Note: the PDK is modified. The flow below ran on IHP SG13G2 with a modified .lib file, in which the cells' delays, pin capacitances and power were randomly rescaled. The results are therefore not those of the original IHP SG13G2. The other PDK files (.lef, .gds, wire RC) are unchanged.

--- config.mk ---
export PLATFORM = ihp-sg13g2
export DESIGN_NAME = fpga_cfg_loader
export DESIGN_NICKNAME = d
export VERILOG_FILES = /design/src/rtl/fpga_cfg_loader.sv
export SDC_FILE = /design/constraint.sdc
export NUM_CORES = 1
export LEC_CHECK = 0
export ABC_CLOCK_PERIOD_IN_PS = 3300
export BUFFER_PORTS_ARGS = -buffer_cell sg13g2_buf_2
export CAP_MARGIN = 0
export CORE_MARGIN = 25
export CORE_UTILIZATION = 62
export DETAILED_ROUTE_END_ITERATION = 8
export LIB_FILES = /design/modified/sg13g2_stdcell_typ_1p20V_25C.lib
export PLACE_DENSITY = 0.87
export SLEW_MARGIN = 20
export SYNTH_ARGS = -nofsm -noshare
export SYNTH_HDL_FRONTEND = slang
export SYNTH_SLANG_ARGS = --single-unit
export TNS_END_PERCENT = 5
--- constraint.sdc ---
create_clock -name clk -period 3.3 [get_ports clk]
set_clock_uncertainty 0.05 [all_clocks]
set_input_delay 0 -clock clk [delete_from_list [all_inputs] [get_ports clk]]
set_output_delay 0 -clock clk [all_outputs]
set_load 0.02 [all_outputs]
--- src/rtl/fpga_cfg_loader.sv ---
// Serial configuration-chain loader: streams bitstream bytes MSB-first into a scan chain
// clocked by a divided prog_clk, and reassembles the chain tail into readback bytes.
module fpga_cfg_loader #(
  parameter int unsigned CHAIN_LEN = 64,
  parameter int unsigned DIV       = 2
) (
  input  logic       clk,
  input  logic       reset,
  input  logic       start,
  input  logic [7:0] in_data,
  input  logic       in_valid,
  output logic       in_ready,
  output logic       prog_clk,
  output logic       ccff_head,
  input  logic       ccff_tail,
  output logic [7:0] rb_data,
  output logic       rb_valid,
  output logic       busy,
  output logic       done
);

  localparam int unsigned PW = $clog2(DIV + 1);
  localparam int unsigned BW = $clog2(CHAIN_LEN + 1);
  localparam logic [PW-1:0] PhaseLast = PW'(DIV - 1);
  localparam logic [BW-1:0] BitLast   = BW'(CHAIN_LEN - 1);

  typedef enum logic [2:0] {StIdle, StFetch, StShiftLo, StShiftHi, StDone} state_e;

  state_e        state_q;
  logic [PW-1:0] phase_q;
  logic [BW-1:0] bitcnt_q;
  logic [2:0]    nbit_q;
  logic [7:0]    shreg_q;
  logic [6:0]    rb_sh_q;
  logic [7:0]    rb_data_q;
  logic          rb_valid_q, prog_clk_q, in_ready_q, busy_q, done_q, shifting_q;

  logic [7:0] rb_cap, rb_last;

  // Captured byte so far; on a short final byte, left-justify the collected bits.
  always_comb begin
    rb_cap  = {rb_sh_q, ccff_tail};
    rb_last = rb_cap << (3'd7 - nbit_q);
  end

  always_ff @(posedge clk) begin
    if (reset) begin
      state_q    <= StIdle;
      phase_q    <= '0;
      bitcnt_q   <= '0;
      nbit_q     <= '0;
      shreg_q    <= '0;
      rb_sh_q    <= '0;
      rb_data_q  <= '0;
      rb_valid_q <= 1'b0;
      prog_clk_q <= 1'b0;
      in_ready_q <= 1'b0;
      busy_q     <= 1'b0;
      done_q     <= 1'b0;
      shifting_q <= 1'b0;
    end else begin
      rb_valid_q <= 1'b0;
      case (state_q)
        StIdle: begin
          if (start) begin
            state_q    <= StFetch;
            done_q     <= 1'b0;
            bitcnt_q   <= '0;
            nbit_q     <= '0;
            rb_sh_q    <= '0;
            in_ready_q <= 1'b1;
            busy_q     <= 1'b1;
          end
        end
        StFetch: begin
          if (in_valid) begin
            shreg_q    <= in_data;
            phase_q    <= '0;
            in_ready_q <= 1'b0;
            shifting_q <= 1'b1;
            state_q    <= StShiftLo;
          end
        end
        StShiftLo: begin
          if (phase_q == PhaseLast) begin
            phase_q    <= '0;
            rb_sh_q    <= rb_cap[6:0];
            prog_clk_q <= 1'b1;
            state_q    <= StShiftHi;
            if (nbit_q == 3'd7 || bitcnt_q == BitLast) begin
              rb_valid_q <= 1'b1;
              rb_data_q  <= rb_last;
            end
          end else begin
            phase_q <= phase_q + PW'(1);
          end
        end
        StShiftHi: begin
          if (phase_q == PhaseLast) begin
            phase_q    <= '0;
            prog_clk_q <= 1'b0;
            bitcnt_q   <= bitcnt_q + BW'(1);
            nbit_q     <= nbit_q + 3'd1;
            shreg_q    <= {shreg_q[6:0], 1'b0};
            if (bitcnt_q == BitLast) begin
              shifting_q <= 1'b0;
              busy_q     <= 1'b0;
              done_q     <= 1'b1;
              state_q    <= StDone;
            end else if (nbit_q == 3'd7) begin
              shifting_q <= 1'b0;
              in_ready_q <= 1'b1;
              state_q    <= StFetch;
            end else begin
              state_q <= StShiftLo;
            end
          end else begin
            phase_q <= phase_q + PW'(1);
          end
        end
        StDone:  state_q <= StIdle;
        default: state_q <= StIdle;
      endcase
    end
  end

  assign ccff_head = shifting_q & shreg_q[7];
  assign prog_clk  = prog_clk_q;
  assign in_ready  = in_ready_q;
  assign rb_data   = rb_data_q;
  assign rb_valid  = rb_valid_q;
  assign busy      = busy_q;
  assign done      = done_q;

endmodule

--- ihp-sg13g2_excerpts/config.mk ---
# From ihp-sg13g2/config.mk (excerpt)
# A value set with ?= is a default, which the design's own settings replace.
export DONT_USE_CELLS += \
sg13g2_lgcp_1 \
sg13g2_sighold \
sg13g2_slgcp_1 \
sg13g2_dfrbp_2
export IO_PLACER_V ?= Metal2
export IO_PLACER_H ?= Metal3
export CORE_MARGIN ?= 17.5
export PLACE_DENSITY ?= 0.65
export MIN_ROUTING_LAYER    ?= Metal2
export MAX_ROUTING_LAYER    ?= Metal5
--- ihp-sg13g2_excerpts/tech.lef ---
# From ihp-sg13g2/lef/sg13g2_tech.lef (excerpt)
LAYER Metal1
  TYPE ROUTING ;
  DIRECTION HORIZONTAL ;
  PITCH 0.42 ;
  WIDTH 0.16 ;
END Metal1
LAYER Metal2
  TYPE ROUTING ;
  DIRECTION VERTICAL ;
  PITCH 0.48 ;
  WIDTH 0.20 ;
END Metal2
LAYER Metal3
  TYPE ROUTING ;
  DIRECTION HORIZONTAL ;
  PITCH 0.42 ;
  WIDTH 0.20 ;
END Metal3
LAYER Metal4
  TYPE ROUTING ;
  DIRECTION VERTICAL ;
  PITCH 0.48 ;
  WIDTH 0.20 ;
END Metal4
LAYER Metal5
  TYPE ROUTING ;
  DIRECTION HORIZONTAL ;
  PITCH 0.42 ;
  WIDTH 0.20 ;
END Metal5
# From ihp-sg13g2/lef/sg13g2_stdcell.lef (excerpt)
SITE CoreSite
  CLASS CORE ;
  SIZE 0.48 BY 3.78 ;
END CoreSite
--- ihp-sg13g2_excerpts/setRC.tcl ---
# From ihp-sg13g2/setRC.tcl (excerpt)
# kohm/um and pF/um, for estimates until the routed wires are extracted.
set_layer_rc -layer Metal2 -resistance 2.53519E-03 -capacitance 1.69121E-04
set_layer_rc -layer Metal3 -resistance 1.54329E-03 -capacitance 1.82832E-04
set_layer_rc -layer Metal4 -resistance 6.31424E-04 -capacitance 1.66454E-04
set_layer_rc -layer Metal5 -resistance 6.84051E-04 -capacitance 8.57431E-05
set_wire_rc -signal -resistance 2.07259E-03 -capacitance 1.73072E-04
set_wire_rc -clock -resistance 2.48603E-03 -capacitance 1.44812E-04
--- ihp-sg13g2_excerpts/modified/cells.lib ---
/* modified .lib: these are not the original PDK's values */
/* An excerpt, not the whole library; the values are the modified ones that the flow read. It holds,
   for a selection of cell families, the type with the most instances after synthesis of the first
   run. It also covers part of the worst setup path after layout of the first run. Delay tables are
   given for some arcs of that path, cut to the rows and columns near its slews and loads. Of an
   arc's conditions, only those that set its delay on the path are kept. The other tables are
   samples, cut to their first index points. Everything else is left out. */
/* /design/modified/sg13g2_stdcell_typ_1p20V_25C.lib (modified) */
library (sg13g2_stdcell_typ_1p20V_25C) {
  delay_model : table_lookup;
  capacitive_load_unit (1,pf);
  leakage_power_unit : "1pW";
  time_unit : "1ns";
  voltage_unit : "1V";
  nom_voltage : 1.2;
  power_lut_template (POWER_7x7ds1) {
    variable_1 : input_transition_time;
    variable_2 : total_output_net_capacitance;
  }
  lu_table_template (TIMING_DELAY_7x7ds1) {
    variable_1 : input_net_transition;
    variable_2 : total_output_net_capacitance;
  }
  power_lut_template (passive_POWER_7x1ds1) {
    variable_1 : input_transition_time;
  }
  cell (sg13g2_a21oi_1) {
    area : 9.072;
    cell_leakage_power : 87.0025;
    pin (Y) {
      direction : "output";
      function : "!((A1*A2)+B1)";
    }
    pin (A1) {
      direction : "input";
      capacitance : 0.00340573;
      rise_capacitance : 0.00337409;
      fall_capacitance : 0.00343737;
    }
    pin (A2) {
      direction : "input";
      capacitance : 0.00344592;
      rise_capacitance : 0.00349828;
      fall_capacitance : 0.00339357;
    }
    pin (B1) {
      direction : "input";
      capacitance : 0.00325247;
      rise_capacitance : 0.00333214;
      fall_capacitance : 0.0031728;
    }
  }
  cell (sg13g2_a221oi_1) {
    area : 14.5152;
    pin (Y) {
      direction : "output";
      function : "!((A1*A2)+(B1*B2)+C1)";
      timing () {
        related_pin : "B1";
        timing_sense : negative_unate;
        timing_type : combinational;
        when : "(A1 * !A2 * B2 * !C1)";
        cell_fall (TIMING_DELAY_7x7ds1) {
          index_1 ("0.0966, 0.174, 0.3294");
          index_2 ("0.001, 0.0234");
          values ( \
            "0.0718287, 0.170066", \
            "0.0904982, 0.204805", \
            "0.116502, 0.260145" \
          );
        }
      }
    }
    pin (A1) {
      direction : "input";
      capacitance : 0.0033522;
      rise_capacitance : 0.00332361;
      fall_capacitance : 0.00338079;
    }
    pin (A2) {
      direction : "input";
      capacitance : 0.00339279;
      rise_capacitance : 0.00344736;
      fall_capacitance : 0.00333823;
    }
    pin (B1) {
      direction : "input";
      capacitance : 0.00330472;
      rise_capacitance : 0.00329532;
      fall_capacitance : 0.00331412;
    }
    pin (B2) {
      direction : "input";
      capacitance : 0.00341327;
      rise_capacitance : 0.00348633;
      fall_capacitance : 0.00334021;
    }
    pin (C1) {
      direction : "input";
      capacitance : 0.00322717;
      rise_capacitance : 0.00331471;
      fall_capacitance : 0.00313963;
    }
  }
  cell (sg13g2_and2_1) {
    area : 9.072;
    cell_leakage_power : 103.208;
    pin (X) {
      direction : "output";
      function : "(A*B)";
      timing () {
        related_pin : "A";
        timing_sense : positive_unate;
        timing_type : combinational;
        cell_rise (TIMING_DELAY_7x7ds1) {
          index_1 ("0.0186, 0.0966, 0.174");
          index_2 ("0.001, 0.0234");
          values ( \
            "0.0583418, 0.118872", \
            "0.0866687, 0.148056", \
            "0.105258, 0.167372" \
          );
        }
      }
    }
    pin (A) {
      direction : "input";
      capacitance : 0.00266969;
      rise_capacitance : 0.00267159;
      fall_capacitance : 0.00266778;
    }
    pin (B) {
      direction : "input";
      capacitance : 0.00266293;
      rise_capacitance : 0.00271897;
      fall_capacitance : 0.00260688;
    }
  }
  cell (sg13g2_buf_1) {
    area : 7.2576;
    cell_leakage_power : 112.523;
    pin (X) {
      direction : "output";
      function : "A";
      timing () {
        related_pin : "A";
        timing_sense : positive_unate;
        timing_type : combinational;
        cell_fall (TIMING_DELAY_7x7ds1) {
          index_1 ("0.174, 0.3294, 0.6408");
          index_2 ("0.0234, 0.039, 0.0648");
          values ( \
            "0.163464, 0.198522, 0.256115", \
            "0.194589, 0.229552, 0.287209", \
            "0.237272, 0.27227, 0.32979" \
          );
        }
      }
    }
    pin (A) {
      direction : "input";
      capacitance : 0.00212759;
      rise_capacitance : 0.00215517;
      fall_capacitance : 0.00210001;
    }
  }
  cell (sg13g2_dfrbpq_1) {
    area : 48.9888;
    cell_leakage_power : 592.199;
    pin (Q) {
      direction : "output";
      function : "IQ";
      timing () {
        related_pin : "CLK";
        timing_sense : non_unate;
        timing_type : rising_edge;
        cell_rise (TIMING_DELAY_7x7ds1) {
          index_1 ("0.0186, 0.0966, 0.174");
          index_2 ("0.0234, 0.039");
          values ( \
            "0.281376, 0.336387", \
            "0.329822, 0.38498", \
            "0.362268, 0.417412" \
          );
        }
      }
    }
    pin (CLK) {
      direction : "input";
      capacitance : 0.00235423;
      rise_capacitance : 0.00252395;
      fall_capacitance : 0.00215622;
      internal_power () {
        rise_power (passive_POWER_7x1ds1) {
          index_1 ("0.0186, 0.0966, 0.174");
          values ( \
            "0.0130352, 0.0125794, 0.0126105" \
          );
        }
      }
    }
    pin (D) {
      direction : "input";
      capacitance : 0.00120668;
      rise_capacitance : 0.0011981;
      fall_capacitance : 0.00121526;
    }
    pin (RESET_B) {
      direction : "input";
      capacitance : 0.00432366;
      rise_capacitance : 0.0043321;
      fall_capacitance : 0.00431662;
    }
    ff (IQ,IQN) {
      clear : "RESET_B'";
      clocked_on : "CLK";
      next_state : "D";
    }
  }
  cell (sg13g2_inv_1) {
    area : 5.4432;
    cell_leakage_power : 64.8933;
    pin (Y) {
      direction : "output";
      function : "!(A)";
      timing () {
        related_pin : "A";
        timing_sense : negative_unate;
        timing_type : combinational;
        cell_rise (TIMING_DELAY_7x7ds1) {
          index_1 ("0.0966, 0.174");
          index_2 ("0.0234, 0.039");
          values ( \
            "0.0980818, 0.132703", \
            "0.123993, 0.162652" \
          );
        }
      }
    }
    pin (A) {
      direction : "input";
      capacitance : 0.00275275;
      rise_capacitance : 0.00280243;
      fall_capacitance : 0.00270308;
    }
  }
  cell (sg13g2_mux2_1) {
    area : 18.144;
    cell_leakage_power : 238.949;
    pin (X) {
      direction : "output";
      function : "(!S*A0)+(S*A1)";
      timing () {
        related_pin : "A0";
        timing_sense : positive_unate;
        timing_type : combinational;
        cell_rise (TIMING_DELAY_7x7ds1) {
          index_1 ("0.0186, 0.0966, 0.174");
          index_2 ("0.001, 0.0234");
          values ( \
            "0.0614324, 0.116346", \
            "0.0890472, 0.144219", \
            "0.107839, 0.163705" \
          );
        }
      }
      internal_power () {
        related_pin : "S";
        rise_power (POWER_7x7ds1) {
          index_1 ("0.0186, 0.0966, 0.174");
          index_2 ("0.001, 0.0234");
          values ( \
            "0.0087137, 0.00907908", \
            "0.00862601, 0.00897286", \
            "0.00859606, 0.00887494" \
          );
        }
      }
    }
    pin (A0) {
      direction : "input";
      capacitance : 0.00311422;
      rise_capacitance : 0.00316177;
      fall_capacitance : 0.00306665;
    }
    pin (A1) {
      direction : "input";
      capacitance : 0.00323076;
      rise_capacitance : 0.00327813;
      fall_capacitance : 0.0031834;
    }
    pin (S) {
      direction : "input";
      capacitance : 0.00565635;
      rise_capacitance : 0.00570818;
      fall_capacitance : 0.00560451;
    }
  }
  cell (sg13g2_nand2_1) {
    area : 7.2576;
    cell_leakage_power : 51.9972;
    pin (Y) {
      direction : "output";
      function : "!(A*B)";
      timing () {
        related_pin : "B";
        timing_sense : negative_unate;
        timing_type : combinational;
        cell_fall (TIMING_DELAY_7x7ds1) {
          index_1 ("0.0966, 0.174, 0.3294");
          index_2 ("0.001, 0.0234, 0.039");
          values ( \
            "0.0734241, 0.203024, 0.282319", \
            "0.0909846, 0.241522, 0.324722", \
            "0.11357, 0.304531, 0.398144" \
          );
        }
      }
    }
    pin (A) {
      direction : "input";
      capacitance : 0.00236646;
      rise_capacitance : 0.00240066;
      fall_capacitance : 0.00233226;
    }
    pin (B) {
      direction : "input";
      capacitance : 0.00244206;
      rise_capacitance : 0.00253874;
      fall_capacitance : 0.00234536;
    }
  }
  cell (sg13g2_nor2_1) {
    area : 7.2576;
    cell_leakage_power : 89.5574;
    pin (Y) {
      direction : "output";
      function : "!(A+B)";
      internal_power () {
        related_pin : "B";
        rise_power (POWER_7x7ds1) {
          index_1 ("0.0186, 0.0966, 0.174");
          index_2 ("0.001, 0.0234, 0.039");
          values ( \
            "0.00203968, 0.00242118, 0.00242347", \
            "0.00196351, 0.00218989, 0.00222233", \
            "0.00210421, 0.0021697, 0.00218708" \
          );
        }
      }
    }
    pin (A) {
      direction : "input";
      capacitance : 0.00264539;
      rise_capacitance : 0.0026206;
      fall_capacitance : 0.00267019;
    }
    pin (B) {
      direction : "input";
      capacitance : 0.00253958;
      rise_capacitance : 0.00260371;
      fall_capacitance : 0.00247545;
    }
  }
  cell (sg13g2_nor2b_1) {
    area : 9.072;
    pin (Y) {
      direction : "output";
      function : "!(A+!B_N)";
      timing () {
        related_pin : "B_N";
        timing_sense : positive_unate;
        timing_type : combinational;
        cell_rise (TIMING_DELAY_7x7ds1) {
          index_1 ("0.0186, 0.0966, 0.174");
          index_2 ("0.0234, 0.039");
          values ( \
            "0.268223, 0.386752", \
            "0.31282, 0.431714", \
            "0.341518, 0.460368" \
          );
        }
      }
    }
    pin (A) {
      direction : "input";
      capacitance : 0.00254343;
      rise_capacitance : 0.00260772;
      fall_capacitance : 0.00247913;
    }
    pin (B_N) {
      direction : "input";
      capacitance : 0.00197136;
      rise_capacitance : 0.00199763;
      fall_capacitance : 0.00194509;
    }
  }
  cell (sg13g2_o21ai_1) {
    area : 9.072;
    cell_leakage_power : 163.366;
    pin (Y) {
      direction : "output";
      function : "!((A1+A2)*B1)";
      timing () {
        related_pin : "A1";
        timing_sense : negative_unate;
        timing_type : combinational;
        cell_rise (TIMING_DELAY_7x7ds1) {
          index_1 ("0.0186, 0.0966");
          index_2 ("0.001, 0.0234");
          values ( \
            "0.0795414, 0.266116", \
            "0.113464, 0.304678" \
          );
        }
      }
    }
    pin (A1) {
      direction : "input";
      capacitance : 0.00387728;
      rise_capacitance : 0.00398381;
      fall_capacitance : 0.00377076;
    }
    pin (A2) {
      direction : "input";
      capacitance : 0.00384169;
      rise_capacitance : 0.00405667;
      fall_capacitance : 0.00362671;
    }
    pin (B1) {
      direction : "input";
      capacitance : 0.00369107;
      rise_capacitance : 0.00379456;
      fall_capacitance : 0.00358759;
    }
  }
  cell (sg13g2_or3_1) {
    area : 12.7008;
    cell_leakage_power : 103.635;
    pin (X) {
      direction : "output";
      function : "(A+B+C)";
      timing () {
        related_pin : "A";
        timing_sense : positive_unate;
        timing_type : combinational;
        cell_rise (TIMING_DELAY_7x7ds1) {
          index_1 ("0.0186, 0.0966");
          index_2 ("0.001, 0.0234");
          values ( \
            "0.0774677, 0.158636", \
            "0.12653, 0.208172" \
          );
        }
      }
    }
    pin (A) {
      direction : "input";
      capacitance : 0.0028796;
      rise_capacitance : 0.00289134;
      fall_capacitance : 0.00286786;
    }
    pin (B) {
      direction : "input";
      capacitance : 0.00280567;
      rise_capacitance : 0.00284646;
      fall_capacitance : 0.00276488;
    }
    pin (C) {
      direction : "input";
      capacitance : 0.00266742;
      rise_capacitance : 0.00277432;
      fall_capacitance : 0.00256053;
    }
  }
  cell (sg13g2_tiehi) {
    area : 7.2576;
    cell_leakage_power : 66.776;
    pin (L_HI) {
      direction : "output";
      function : "1";
    }
  }
}
Results with the modified .lib:
; ---- Use of the excerpt's cells after synthesis of the first run
[synth_cell_usage]
columns = lib_cell, n, area_um2
row1 = dfrbpq_1, 44, 2155.5
row2 = nor2_1, 36, 261.3
row3 = a21oi_1, 27, 244.9
row4 = buf_1, 16, 116.1
row5 = mux2_1, 14, 254.0
row6 = o21ai_1, 13, 117.9
row7 = nand2_1, 13, 94.3
row8 = and2_1, 10, 90.7
row9 = a221oi_1, 7, 101.6
row10 = nor2b_1, 6, 54.4
row11 = inv_1, 5, 27.2
row12 = or3_1, 2, 25.4
row13 = tiehi, 1, 7.3
row14 = types not in the excerpt (13), 66, 747.2
row15 = all cells, 260, 4298.0

; ---- Slew, load and delay along the final worst setup path of the first run
; With extracted wires. A load is pins plus wire; the timer also models wire resistance, so a delay can differ from the table's value at that load.
[layout_launch]
path_type = reg-to-reg
launch_clk_at_ns = 0.2219
[layout_arcs]
columns = lib_cell, arc, edge_in_out, wire_delay_in_ns, input_transition_ns, load_cap_pF, cell_delay_ns
row1 = dfrbpq_1, CLK to Q, rise to rise, 0.0000, 0.0441, 0.0256, 0.3048
row2 = nor2b_1, B_N to Y, rise to rise, 0.0001, 0.1392, 0.0262, 0.3495
row3 = nand2_1, B to Y, rise to fall, 0.0003, 0.3033, 0.0356, 0.3655
row4 = buf_1, A to X, fall to fall, 0.0005, 0.2930, 0.0339, 0.2106
row5 = inv_1, A to Y, fall to rise, 0.0005, 0.1127, 0.0362, 0.1324
row6 = a221oi_1, B1 to Y, rise to fall, 0.0001, 0.1222, 0.0030, 0.0872
row7 = nor3_1, C to Y, fall to rise, 0.0000, 0.0841, 0.0041, 0.1378
[layout_path_end]
t_arrival_ns = 1.8113
required_time_ns = 3.2832
setup_slack_ns = 1.4718

Results with the modified .lib:
==> results.sh, run 1 <==
export IMPL_status="complete, no violations"
export IMPL_fin_area_um2=5210
export IMPL_yosys_area_share_simple_pct=25.2
export IMPL_setup_violations=0
export IMPL_nWellTaps=0
export IMPL_worstMarginPinSlew_ns=0.352
export IMPL_num_vias=2094
export IMPL_hp_class="input port to flop"
export IMPL_synth_cell_type_count=26
export IMPL_hold_violations=0
export IMPL_startpoint_type="flop"
export IMPL_cts_tree="done"
export IMPL_place_detailed_hpwl_mm=5.86
export IMPL_insertion_delay_ns=0.22
export IMPL_finalCriticalPeriod_ns=1.83
export IMPL_grt_max_degree=9
export IMPL_finalSetupTns_ns=0
export IMPL_ioPinCount=27
export IMPL_synth_seq_cells=44
export IMPL_syn_area_per_cell_um2=16.5
export IMPL_end_kind="flop"
export IMPL_worstPathArrival_ns=1.81
export IMPL_path_buf_inv=2
export IMPL_drive_gt1_share_pct=11.2
export IMPL_required_ns=3.28
export IMPL_wl_metal2_mm=3.98
export IMPL_synthMuxAreaShare_pct=7.68
export IMPL_grt_use_metal4_pct=0.156
export IMPL_p_per_area_nw_per_um2=221
export IMPL_drc=0
export IMPL_dr_first_iter_drc_count=192
export IMPL_start_util_pct=65.6
export IMPL_wl_metal4_um=409
export IMPL_grtUsagemetal2_pct=16.7
export IMPL_ant_nets=0
export IMPL_crit_path_max_fanout=8
export IMPL_syn_inst=260
export IMPL_synth_warnings=1
export IMPL_busiest_layer="Metal2"
export IMPL_clock_sinks=44
export IMPL_antenna_found_initial=0
export IMPL_clock_path_buffers=2
export IMPL_cts_inserted_buffers=9
export IMPL_htree_levels=3
export IMPL_rsz0062_at_grt="no"
export IMPL_p_leak_nw=120
export IMPL_coreArea_um2=6550
export IMPL_port_buffers=26
export IMPL_ys_seq_area_share_pct=50.2
export IMPL_die_h_um=133
export IMPL_die_w_um=133
export IMPL_first_global_vias=2027
export IMPL_placed_area_um2=4880
export IMPL_gp_congestion=0.492
export IMPL_wl_per_cell_um=21.0
export IMPL_synth_comb_area_leader="simple AND/OR/NAND/NOR gates"
export IMPL_path_class="flop to flop"
export IMPL_grt_usage_pct=6.08
export IMPL_ir_drop_mv=1.50
export IMPL_crit_slowest_cell="nand2_1"
export IMPL_drv_fanout=0
export IMPL_drtPass1Iterations=4
export IMPL_synth_xor_area_share_pct=0
export IMPL_dr_wl_metal3_mm=3.11
export IMPL_drv_slew=0
export IMPL_synth_compound_area_share_pct=13.1
export IMPL_die_area_um2=17800
export IMPL_syn2layout_area_growth_pct=21.1
export IMPL_path_clk_slew_ns=0.04
export IMPL_slowest_delay_ns=0.37
export IMPL_postCtsResizedCells=0
export IMPL_min_period_over_period_pct=55.4
export IMPL_cts_root_buffer="buf_4"
export IMPL_crit_path_cell_trace="nor2b_1 -> nand2_1 -> buf_1 -> inv_1 -> a221oi_1 -> nor3_1"
export IMPL_vias_per_cell=5.87
export IMPL_gr_total_overflow=0
export IMPL_critPathTopFamily="simple AND/OR/NAND/NOR gates"
export IMPL_gr_usage_metal3_pct=8.50
export IMPL_n_antenna_cell=0
export IMPL_fmax_mhz=547
export IMPL_r2r_slack_ns=1.47
export IMPL_wl_mm=7.50
export IMPL_cap_violations=0
export IMPL_grt_pass1_wl_mm=12.3
export IMPL_relSlewSlack_pct=86.0
export IMPL_netlist_area_um2=4300
export IMPL_final_nets=368
export IMPL_rows=21
## metrics by stage
| stage | total power [mW] | hold WS [ns] | utilization (%) | setup slack, ns | std cells |
|---|---|---|---|---|---|
| after floorplan | 0.929 | 0.0711 | - | 1.86 | 303 |
| final | 1.15 | 0.0613 | 79.4 | 1.47 | 357 |
| after CTS | 1.16 | 0.0429 | 79.4 | 1.51 | 357 |
| after global placement | 0.944 | 0.142 | 74.4 | 1.65 | 334 |
| after detailed placement | 0.947 | 0.144 | 74.4 | 1.54 | 334 |
| after global routing | 1.19 | 0.0568 | 79.4 | 1.26 | 357 |
## final timing paths
| check | end | start | depth (start not counted) |
|---|---|---|---|
| hold / removal | state_q[0]$_SDFFE_PP0P_ | start | 4 |
| setup reg to reg | shreg_q[3]$_SDFFE_PP0P_ | state_q[1]$_SDFFE_PP0P_ | 6 |
| hold reg to reg | rb_data[3]$_SDFFE_PP0P_ | rb_data[3]$_SDFFE_PP0P_ | 2 |
| setup / recovery | shreg_q[3]$_SDFFE_PP0P_ | state_q[1]$_SDFFE_PP0P_ | 6 |
## tightest hold or removal path, delay by kind of cell
kind	cells	cell delay (ns)
AOI/OAI and AO/OA	2	0.11
muxes	1	0.09
buffers and inverters	1	0.06
## synth_stat cells (all sizes together)
| cell | instances | area share, % |
|---|---|---|
| tiehi | 1 | 0.17 |
| nand3 | 9 | 1.9 |
| a21oi | 27 | 5.7 |
| nand2b | 6 | 1.3 |
| mux2 | 14 | 5.9 |
| nor2 | 36 | 6.1 |
| or4 | 1 | 0.34 |
| nand2 | 13 | 2.2 |
| a22oi | 9 | 2.3 |
| nor3 | 19 | 4.0 |
| nand3b | 7 | 2.1 |
| and3 | 4 | 1.2 |
| buf | 17 | 3.0 |
| nor4 | 4 | 1.3 |
| dfrbpq | 44 | 50 |
| and2 | 10 | 2.1 |
| inv | 5 | 0.63 |
| mux4 | 2 | 1.8 |
| nand4 | 3 | 0.76 |
| o21ai | 13 | 2.7 |
| nor2b | 6 | 1.3 |
| a221oi | 7 | 2.4 |
| or3 | 2 | 0.59 |
| or2 | 1 | 0.21 |
## repair_timing
action | CTS | global route
hold buffers | 10 | 0
endpoints found under the hold margin | 13 | 0
setup buffers | 0 | 0
## logic make-up after synthesis
| family | count (synthesis) |
|---|---|
| AOI/OAI and AO/OA | 56 |
| other | 1 |
| DFF | 44 |
| buffers and inverters | 22 |
| and+or+nand+nor | 121 |
| muxes | 16 |
## routing by layer
layer | vias up | part of all wire [%]
Metal5 | - | 0
Metal4 | 0 | 5.5
Metal3 | 80 | 42
Metal2 | 895 | 53
Metal1 | 1119 | -
## layout make-up
type | instances | area (um2)
clock buffers | 13 | 167
fillers | 275 | 1350
inverters | 5 | 27.2
multi-input cells | 193 | 1980
flip-flops and latches | 44 | 2160
tie cells | 44 | 319
repair buffers | 58 | 559
## placed cells by master (no fill, tap or decap), types with 7 or more instances in the layout
master         instances
a21oi_1               27
a221oi_1               7
a22oi_1                9
and2_1                10
buf_1                 22
buf_2                 30
buf_4                  9
dfrbpq_1              44
dlygate4sd3_1         10
mux2_1                14
nand2_1               13
nand3_1                9
nand3b_1               7
nor2_1                36
nor3_1                19
o21ai_1               13
tiehi                 44
## report_power, final
part / internal (mW) / switching, mW
combinational: 0.0294 / 0.0394
sequential: 0.869 / 0.00619
clock: 0.101 / 0.108
total: 0.999 / 0.154
## sequential cells by signal, indices dropped and copies added, names as in the netlist, 2 cells and up
register	flops
bitcnt_q	7
nbit_q	3
phase_q	2
rb_data	8
rb_sh_q	7
shreg_q	8
state_q	3
No activity file was read; power rests on OpenSTA's default activity.
==> run 2: changes to the inputs <==
--- a/config.mk
+++ b/config.mk
@@ -5,14 +5,15 @@
 export SDC_FILE = /design/constraint.sdc
 export NUM_CORES = 1
 export LEC_CHECK = 0
-export ABC_CLOCK_PERIOD_IN_PS = 3300
+export ABC_AREA = 1
+export ABC_CLOCK_PERIOD_IN_PS = 1700
 export BUFFER_PORTS_ARGS = -buffer_cell sg13g2_buf_2
 export CAP_MARGIN = 0
 export CORE_MARGIN = 25
-export CORE_UTILIZATION = 62
+export CORE_UTILIZATION = 58
 export DETAILED_ROUTE_END_ITERATION = 8
 export LIB_FILES = /design/modified/sg13g2_stdcell_typ_1p20V_25C.lib
-export PLACE_DENSITY = 0.87
+export PLACE_DENSITY = 0.82
 export SLEW_MARGIN = 20
 export SYNTH_ARGS = -nofsm -noshare
 export SYNTH_HDL_FRONTEND = slang
==> constraint.sdc (replaced) <==
create_clock -name clk -period 1.7 [get_ports clk]
set_clock_uncertainty 0.05 [all_clocks]
set_input_delay 0 -clock clk [delete_from_list [all_inputs] [get_ports clk]]
set_output_delay 0 -clock clk [all_outputs]
set_load 0.02 [all_outputs]
Results with the modified .lib:
==> results.sh, run 2 <==
export IMPL_finalNonFillerCells=381
export IMPL_rows=22
export IMPL_final_nets=392
export IMPL_clock_sinks=44
export IMPL_p_clk_share_pct=13.9
export IMPL_num_vias=2077
export IMPL_sw_frac_of_total_pct=21.8
export IMPL_p_per_area_nw_per_um2=562
export IMPL_drv_fanout=0
export IMPL_setup_violations=0
export IMPL_path_class="flop to flop"
export IMPL_syn_inst=292
export IMPL_clock_path_buffers=2
export IMPL_relSlewSlack_pct=90.5
export IMPL_synth_warnings=1
export IMPL_worstPathArrival_ns=1.44
export IMPL_pwr_share_comb_pct=19.8
export IMPL_insertion_delay_ns=0.23
export IMPL_vias_per_cell=5.45
export IMPL_netlist_area_um2=4310
export IMPL_finalCriticalPeriod_ns=1.42
export IMPL_wl_mm=7.27
export IMPL_grt_max_degree=9
export IMPL_cts_inserted_buffers=9
export IMPL_utilization_pct=71.3
export IMPL_total_power_mw=2.85
export IMPL_die_h_um=136
export IMPL_switchingPower_mw=0.622
export IMPL_gp_congestion=0.461
export IMPL_min_period_over_period_pct=83.5
export IMPL_drive_gt1_share_pct=15.7
export IMPL_startpoint_type="flop"
export IMPL_place_detailed_hpwl_mm=5.74
export IMPL_first_global_vias=2019
export IMPL_status="complete, no violations"
export IMPL_yosys_area_top_type="dfrbpq_1"
export IMPL_dr_first_iter_drc_count=183
export IMPL_ant_nets=0
export IMPL_start_util_pct=60.7
export IMPL_layout_common_cells="nand2_1 (47), dfrbpq_1 (44), tiehi (44), a21oi_1 (36), buf_2 (30)"
export IMPL_htree_levels=3
export IMPL_p_int_mw=2.22
export IMPL_drtPass1Iterations=4
export IMPL_synth_cell_type_count=28
export IMPL_path_clk_slew_ns=0.04
export IMPL_r2r_slack_ns=0.28
export IMPL_fmax_mhz=704
export IMPL_cts_tree="done"
export IMPL_syn_area_per_cell_um2=14.8
export IMPL_finalSetupTns_ns=0
export IMPL_wl_per_cell_um=19.1
export IMPL_synth_most_common_cell="nand2_1"
export IMPL_final_common_cell="nand2_1"
export IMPL_gr_total_overflow=0
export IMPL_drc=0
export IMPL_synth_area_leaders="dfrbpq_1 (50%), nand2_1 (7.9%), a21oi_1 (7.6%), nor2_1 (4.9%), o21ai_1 (4.2%)"
export IMPL_synth_seq_cells=44
export IMPL_end_kind="flop"
export IMPL_die_w_um=136
export IMPL_synthTopCellsByCount="nand2_1 (47), dfrbpq_1 (44), a21oi_1 (36)"
export IMPL_hp_class="input port to flop"
export IMPL_nWellTaps=0
export IMPL_fin_area_um2=5060
export IMPL_hold_slack_ns=0.00653
export IMPL_syn2layout_area_growth_pct=17.4
export IMPL_hold_violations=0
export IMPL_postCtsResizedCells=0
export IMPL_crit_path_max_fanout=7
export IMPL_netlist_area_leader_share_pct=50.0
export IMPL_layout_setup_ws_ns=0.280
export IMPL_n_antenna_cell=0
export IMPL_p_seq_share_pct=66.3
export IMPL_ioPinCount=27
export IMPL_grt_usage_pct=5.78
export IMPL_cts_root_buffer="buf_4"
export IMPL_cap_violations=0
export IMPL_ys_seq_area_share_pct=50.0
export IMPL_grt_pass1_wl_mm=11.9
export IMPL_rsz0062_at_grt="no"
export IMPL_dp_cells=364
export IMPL_ys_flop_type="dfrbpq_1"
export IMPL_die_area_um2=18600
export IMPL_worstMarginPinSlew_ns=0.237
export IMPL_dp_slack_ns=0.303
export IMPL_required_ns=1.72
export IMPL_coreArea_um2=7110
export IMPL_drv_slew=0
export IMPL_placed_area_um2=4830
export IMPL_antenna_found_initial=0
export IMPL_port_buffers=26
export IMPL_ir_drop_mv=5.15
export IMPL_p_leak_nw=160
## run 2: path summary, 6_finish.rpt
| kind | startpoint | to | cells past startpoint |
|---|---|---|---|
| setup / recovery | bitcnt_q[0]$_SDFFE_PP0P_ | rb_data[6]$_SDFFE_PP0P_ | 7 |
| setup reg to reg | bitcnt_q[0]$_SDFFE_PP0P_ | rb_data[6]$_SDFFE_PP0P_ | 7 |
| hold / removal | in_data[1] | shreg_q[1]$_SDFFE_PP0P_ | 4 |
| hold reg to reg | phase_q[1]$_SDFFE_PP0P_ | phase_q[1]$_SDFFE_PP0P_ | 2 |
## run 2: routing by layer
metal / part of all wire (%) / routed length (um) / track usage, %
Metal3: 41 / 2970 / 7.84
Metal4: 4.7 / 341 / 0
Metal5: 0 / 0 / 0
Metal2: 54 / 3950 / 16.3
## run 2: what timing repair did
item,CTS,global route
setup buffers,0,0
hold endpoints to repair,7,0
hold buffers,4,0
## run 2: final cells by class
type | instances | area [um2]
timing repair buffer | 45 | 410
multi-input combinational | 204 | 1840
clock buffer | 13 | 167
inverter | 31 | 176
fill | 363 | 2040
sequential | 44 | 2160
tie | 44 | 319
## run 2: cells by family (layout without fill, tap and decap cells)
logic type	after synthesis	count (layout)	synth area share [%]
DFF	44	44	50.0
other	1	44	0.168
buffers and inverters	43	89	7.28
muxes	2	2	0.841
and+or+nand+nor	129	129	25.3
AOI/OAI and AO/OA	73	73	16.4
## run 2: power by group through the flow
stage               Clock, mW  Combinational (mW)  Sequential (mW)
CTS                     0.413               0.559             1.89
global placement            0               0.538             1.90
detailed placement          0               0.550             1.91
global route            0.451               0.643             1.89
floorplan                   0               0.420             1.91
finish                  0.397               0.563             1.89
## run 2: critical path: stages (launching register included)
cell and delay, ns:
dfrbpq_1 0.27, nand2_2 0.11, nor3_2 0.18, nand4_1 0.15, buf_1 0.17, a21oi_2 0.15
nand2_1 0.11, a21oi_1 0.08
==> run 3: changes to the inputs <==
--- a/config.mk
+++ b/config.mk
@@ -6,14 +6,14 @@
 export NUM_CORES = 1
 export LEC_CHECK = 0
 export ABC_AREA = 1
-export ABC_CLOCK_PERIOD_IN_PS = 1700
+export ABC_CLOCK_PERIOD_IN_PS = 1150
 export BUFFER_PORTS_ARGS = -buffer_cell sg13g2_buf_2
 export CAP_MARGIN = 0
 export CORE_MARGIN = 25
-export CORE_UTILIZATION = 58
+export CORE_UTILIZATION = 53
 export DETAILED_ROUTE_END_ITERATION = 8
 export LIB_FILES = /design/modified/sg13g2_stdcell_typ_1p20V_25C.lib
-export PLACE_DENSITY = 0.82
+export PLACE_DENSITY = 0.79
 export SLEW_MARGIN = 20
 export SYNTH_ARGS = -nofsm -noshare
 export SYNTH_HDL_FRONTEND = slang
==> constraint.sdc (replaced) <==
create_clock -name clk -period 1.15 [get_ports clk]
set_clock_uncertainty 0.05 [all_clocks]
set_input_delay 0 -clock clk [delete_from_list [all_inputs] [get_ports clk]]
set_output_delay 0 -clock clk [all_outputs]
set_load 0.02 [all_outputs]
Results with the modified .lib:
==> results.sh, run 3 (synthesis gave the netlist of run 2 again) <==
export IMPL_num_fill_cells=368
export IMPL_slowest_delay_ns=0.26
export IMPL_fmax_mhz=787
export IMPL_hold_violations=0
export IMPL_port_buffers=26
export IMPL_n_antenna_cell=0
export IMPL_worstPathArrival_ns=1.29
export IMPL_required_ns=1.17
export IMPL_first_global_vias=2267
export IMPL_path_buf_inv=4
export IMPL_relSlewSlack_pct=93.1
export IMPL_syn2layout_area_growth_pct=32.4
export IMPL_grt_pass1_wl_mm=13.3
export IMPL_clock_path_buffers=2
export IMPL_htree_levels=3
export IMPL_gr_total_overflow=0
export IMPL_start_util_pct=55.3
export IMPL_place_detailed_hpwl_mm=6.12
export IMPL_coreArea_um2=7800
export IMPL_multi_input_comb_area_um2=1890
export IMPL_wl_metal2_mm=4.58
export IMPL_ioPinCount=27
export IMPL_setup_violations=39
export IMPL_wl_mm=8.41
export IMPL_status="finished, violations left"
export IMPL_cts_inserted_buffers=9
export IMPL_grt_max_degree=9
export IMPL_cts_tree="done"
export IMPL_die_w_um=140
export IMPL_drtPass1Iterations=4
export IMPL_ir_drop_mv=6.11
export IMPL_finalCriticalPeriod_ns=1.27
export IMPL_worstMarginPinSlew_ns=0.174
export IMPL_final_common_cell="buf_2"
export IMPL_insertion_delay_ns=0.23
export IMPL_drive_gt1_share_pct=24.9
export IMPL_clock_sinks=44
export IMPL_regArea_um2=2160
export IMPL_vias_per_cell=5.23
export IMPL_violations="negative setup slack"
export IMPL_dr_first_iter_drc_count=212
export IMPL_wl_metal4_um=328
export IMPL_utilization_pct=73.2
export IMPL_drv_fanout=0
export IMPL_p_per_area_nw_per_um2=809
export IMPL_layout_setup_ws_ns=-0.121
export IMPL_grt_usage_pct=5.92
export IMPL_min_period_over_period_pct=111
export IMPL_rows=23
export IMPL_crit_path_cell_trace="nand2_2 -> nor2_2 -> buf_1 -> buf_2 -> buf_8 -> buf_8 -> o21ai_1 -> nand2_1 -> nand2_1 -> a21oi_1"
export IMPL_num_vias=2285
export IMPL_path_clk_slew_ns=0.05
export IMPL_die_area_um2=19700
export IMPL_final_nets=448
export IMPL_p_leak_nw=178
export IMPL_drv_slew=0
export IMPL_critPathTopFamily="simple AND/OR/NAND/NOR gates"
export IMPL_hold_slack_ns=0.0185
export IMPL_end_kind="flop"
export IMPL_ant_nets=0
export IMPL_wl_per_cell_um=19.2
export IMPL_startpoint_type="flop"
export IMPL_path_class="flop to flop"
export IMPL_nWellTaps=0
export IMPL_gp_congestion=0.483
export IMPL_hp_class="input port to flop"
export IMPL_layout_common_cells="buf_2 (47), buf_1 (45), tiehi (44), nand2_1 (40), dfrbpq_1 (40)"
export IMPL_dr_wl_metal3_mm=3.49
export IMPL_rsz0062_at_grt="yes"
export IMPL_cts_root_buffer="buf_4"
export IMPL_antenna_found_initial=0
export IMPL_cap_violations=0
export IMPL_crit_slowest_cell="dfrbpq_2"
export IMPL_crit_path_max_fanout=6
export IMPL_die_h_um=140
export IMPL_drc=0
-- run 3: final timing paths --
| kind | startpoint | end | slack (ns) | cells past startpoint |
|---|---|---|---|---|
| worst max-delay path | state_q[1]$_SDFFE_PP0P_ | bitcnt_q[6]$_SDFFE_PP0P_ | -0.12 | 10 |
| worst min-delay path | reset | nbit_q[1]$_SDFFE_PP0P_ | 0.02 | 3 |
| worst max register to register | state_q[1]$_SDFFE_PP0P_ | bitcnt_q[6]$_SDFFE_PP0P_ | -0.12 | 10 |
| worst min register to register | bitcnt_q[3]$_SDFFE_PP0P_ | bitcnt_q[3]$_SDFFE_PP0P_ | 0.32 | 2 |
-- run 3: final cells by class --
cell class / count / share of cell area [%]
tie cells: 44 / 5.59
repair buffers: 101 / 17.1
inverters: 31 / 3.34
multi-input cells: 204 / 33.1
clock buffers: 13 / 2.92
flip-flops and latches: 44 / 37.9
-- run 3: timing repair --
action                                  CTS  global route
gates resized for setup                  22            26
hold buffers                              4             1
hold endpoints to repair                  7             1
pin swaps                                 9            11
setup buffers                             3             9
endpoints found under the setup margin   40            43
-- run 3: layer usage --
| layer | track usage [%] | vias up | part of all wire [%] |
|---|---|---|---|
| Metal5 | 0 | - | 0 |
| Metal4 | 0 | 0 | 3.9 |
| Metal3 | 8.92 | 56 | 42 |
| Metal2 | 15.5 | 990 | 55 |
| Metal1 | - | 1239 | - |
-- run 3: tightest hold or removal path: stages --
cell and delay (ns):
buf_2 0.08, buf_2 0.13, a21oi_1 0.04
-- run 3: report_power, final --
group | switching [mW] | internal, mW
clock | 0.325 | 0.290
combinational | 0.691 | 0.528
sequential | 0.0702 | 2.72
total | 1.09 | 3.53
-- run 3: metrics by stage --
step / setup TNS [ns] / worst slack [ns] / instances / area, um2 / total power, mW
after floorplan: -0.0893 / -0.0234 / 335 / 4620 / 3.44
after detailed placement: -2.71 / -0.131 / 407 / 5190 / 3.78
after CTS: -1.70 / -0.0994 / 427 / 5530 / 4.47
after global routing: -5.74 / -0.193 / 437 / 5710 / 4.84
after global placement: -1.31 / -0.0695 / 407 / 5190 / 3.75
final: -2.80 / -0.121 / 437 / 5710 / 4.62
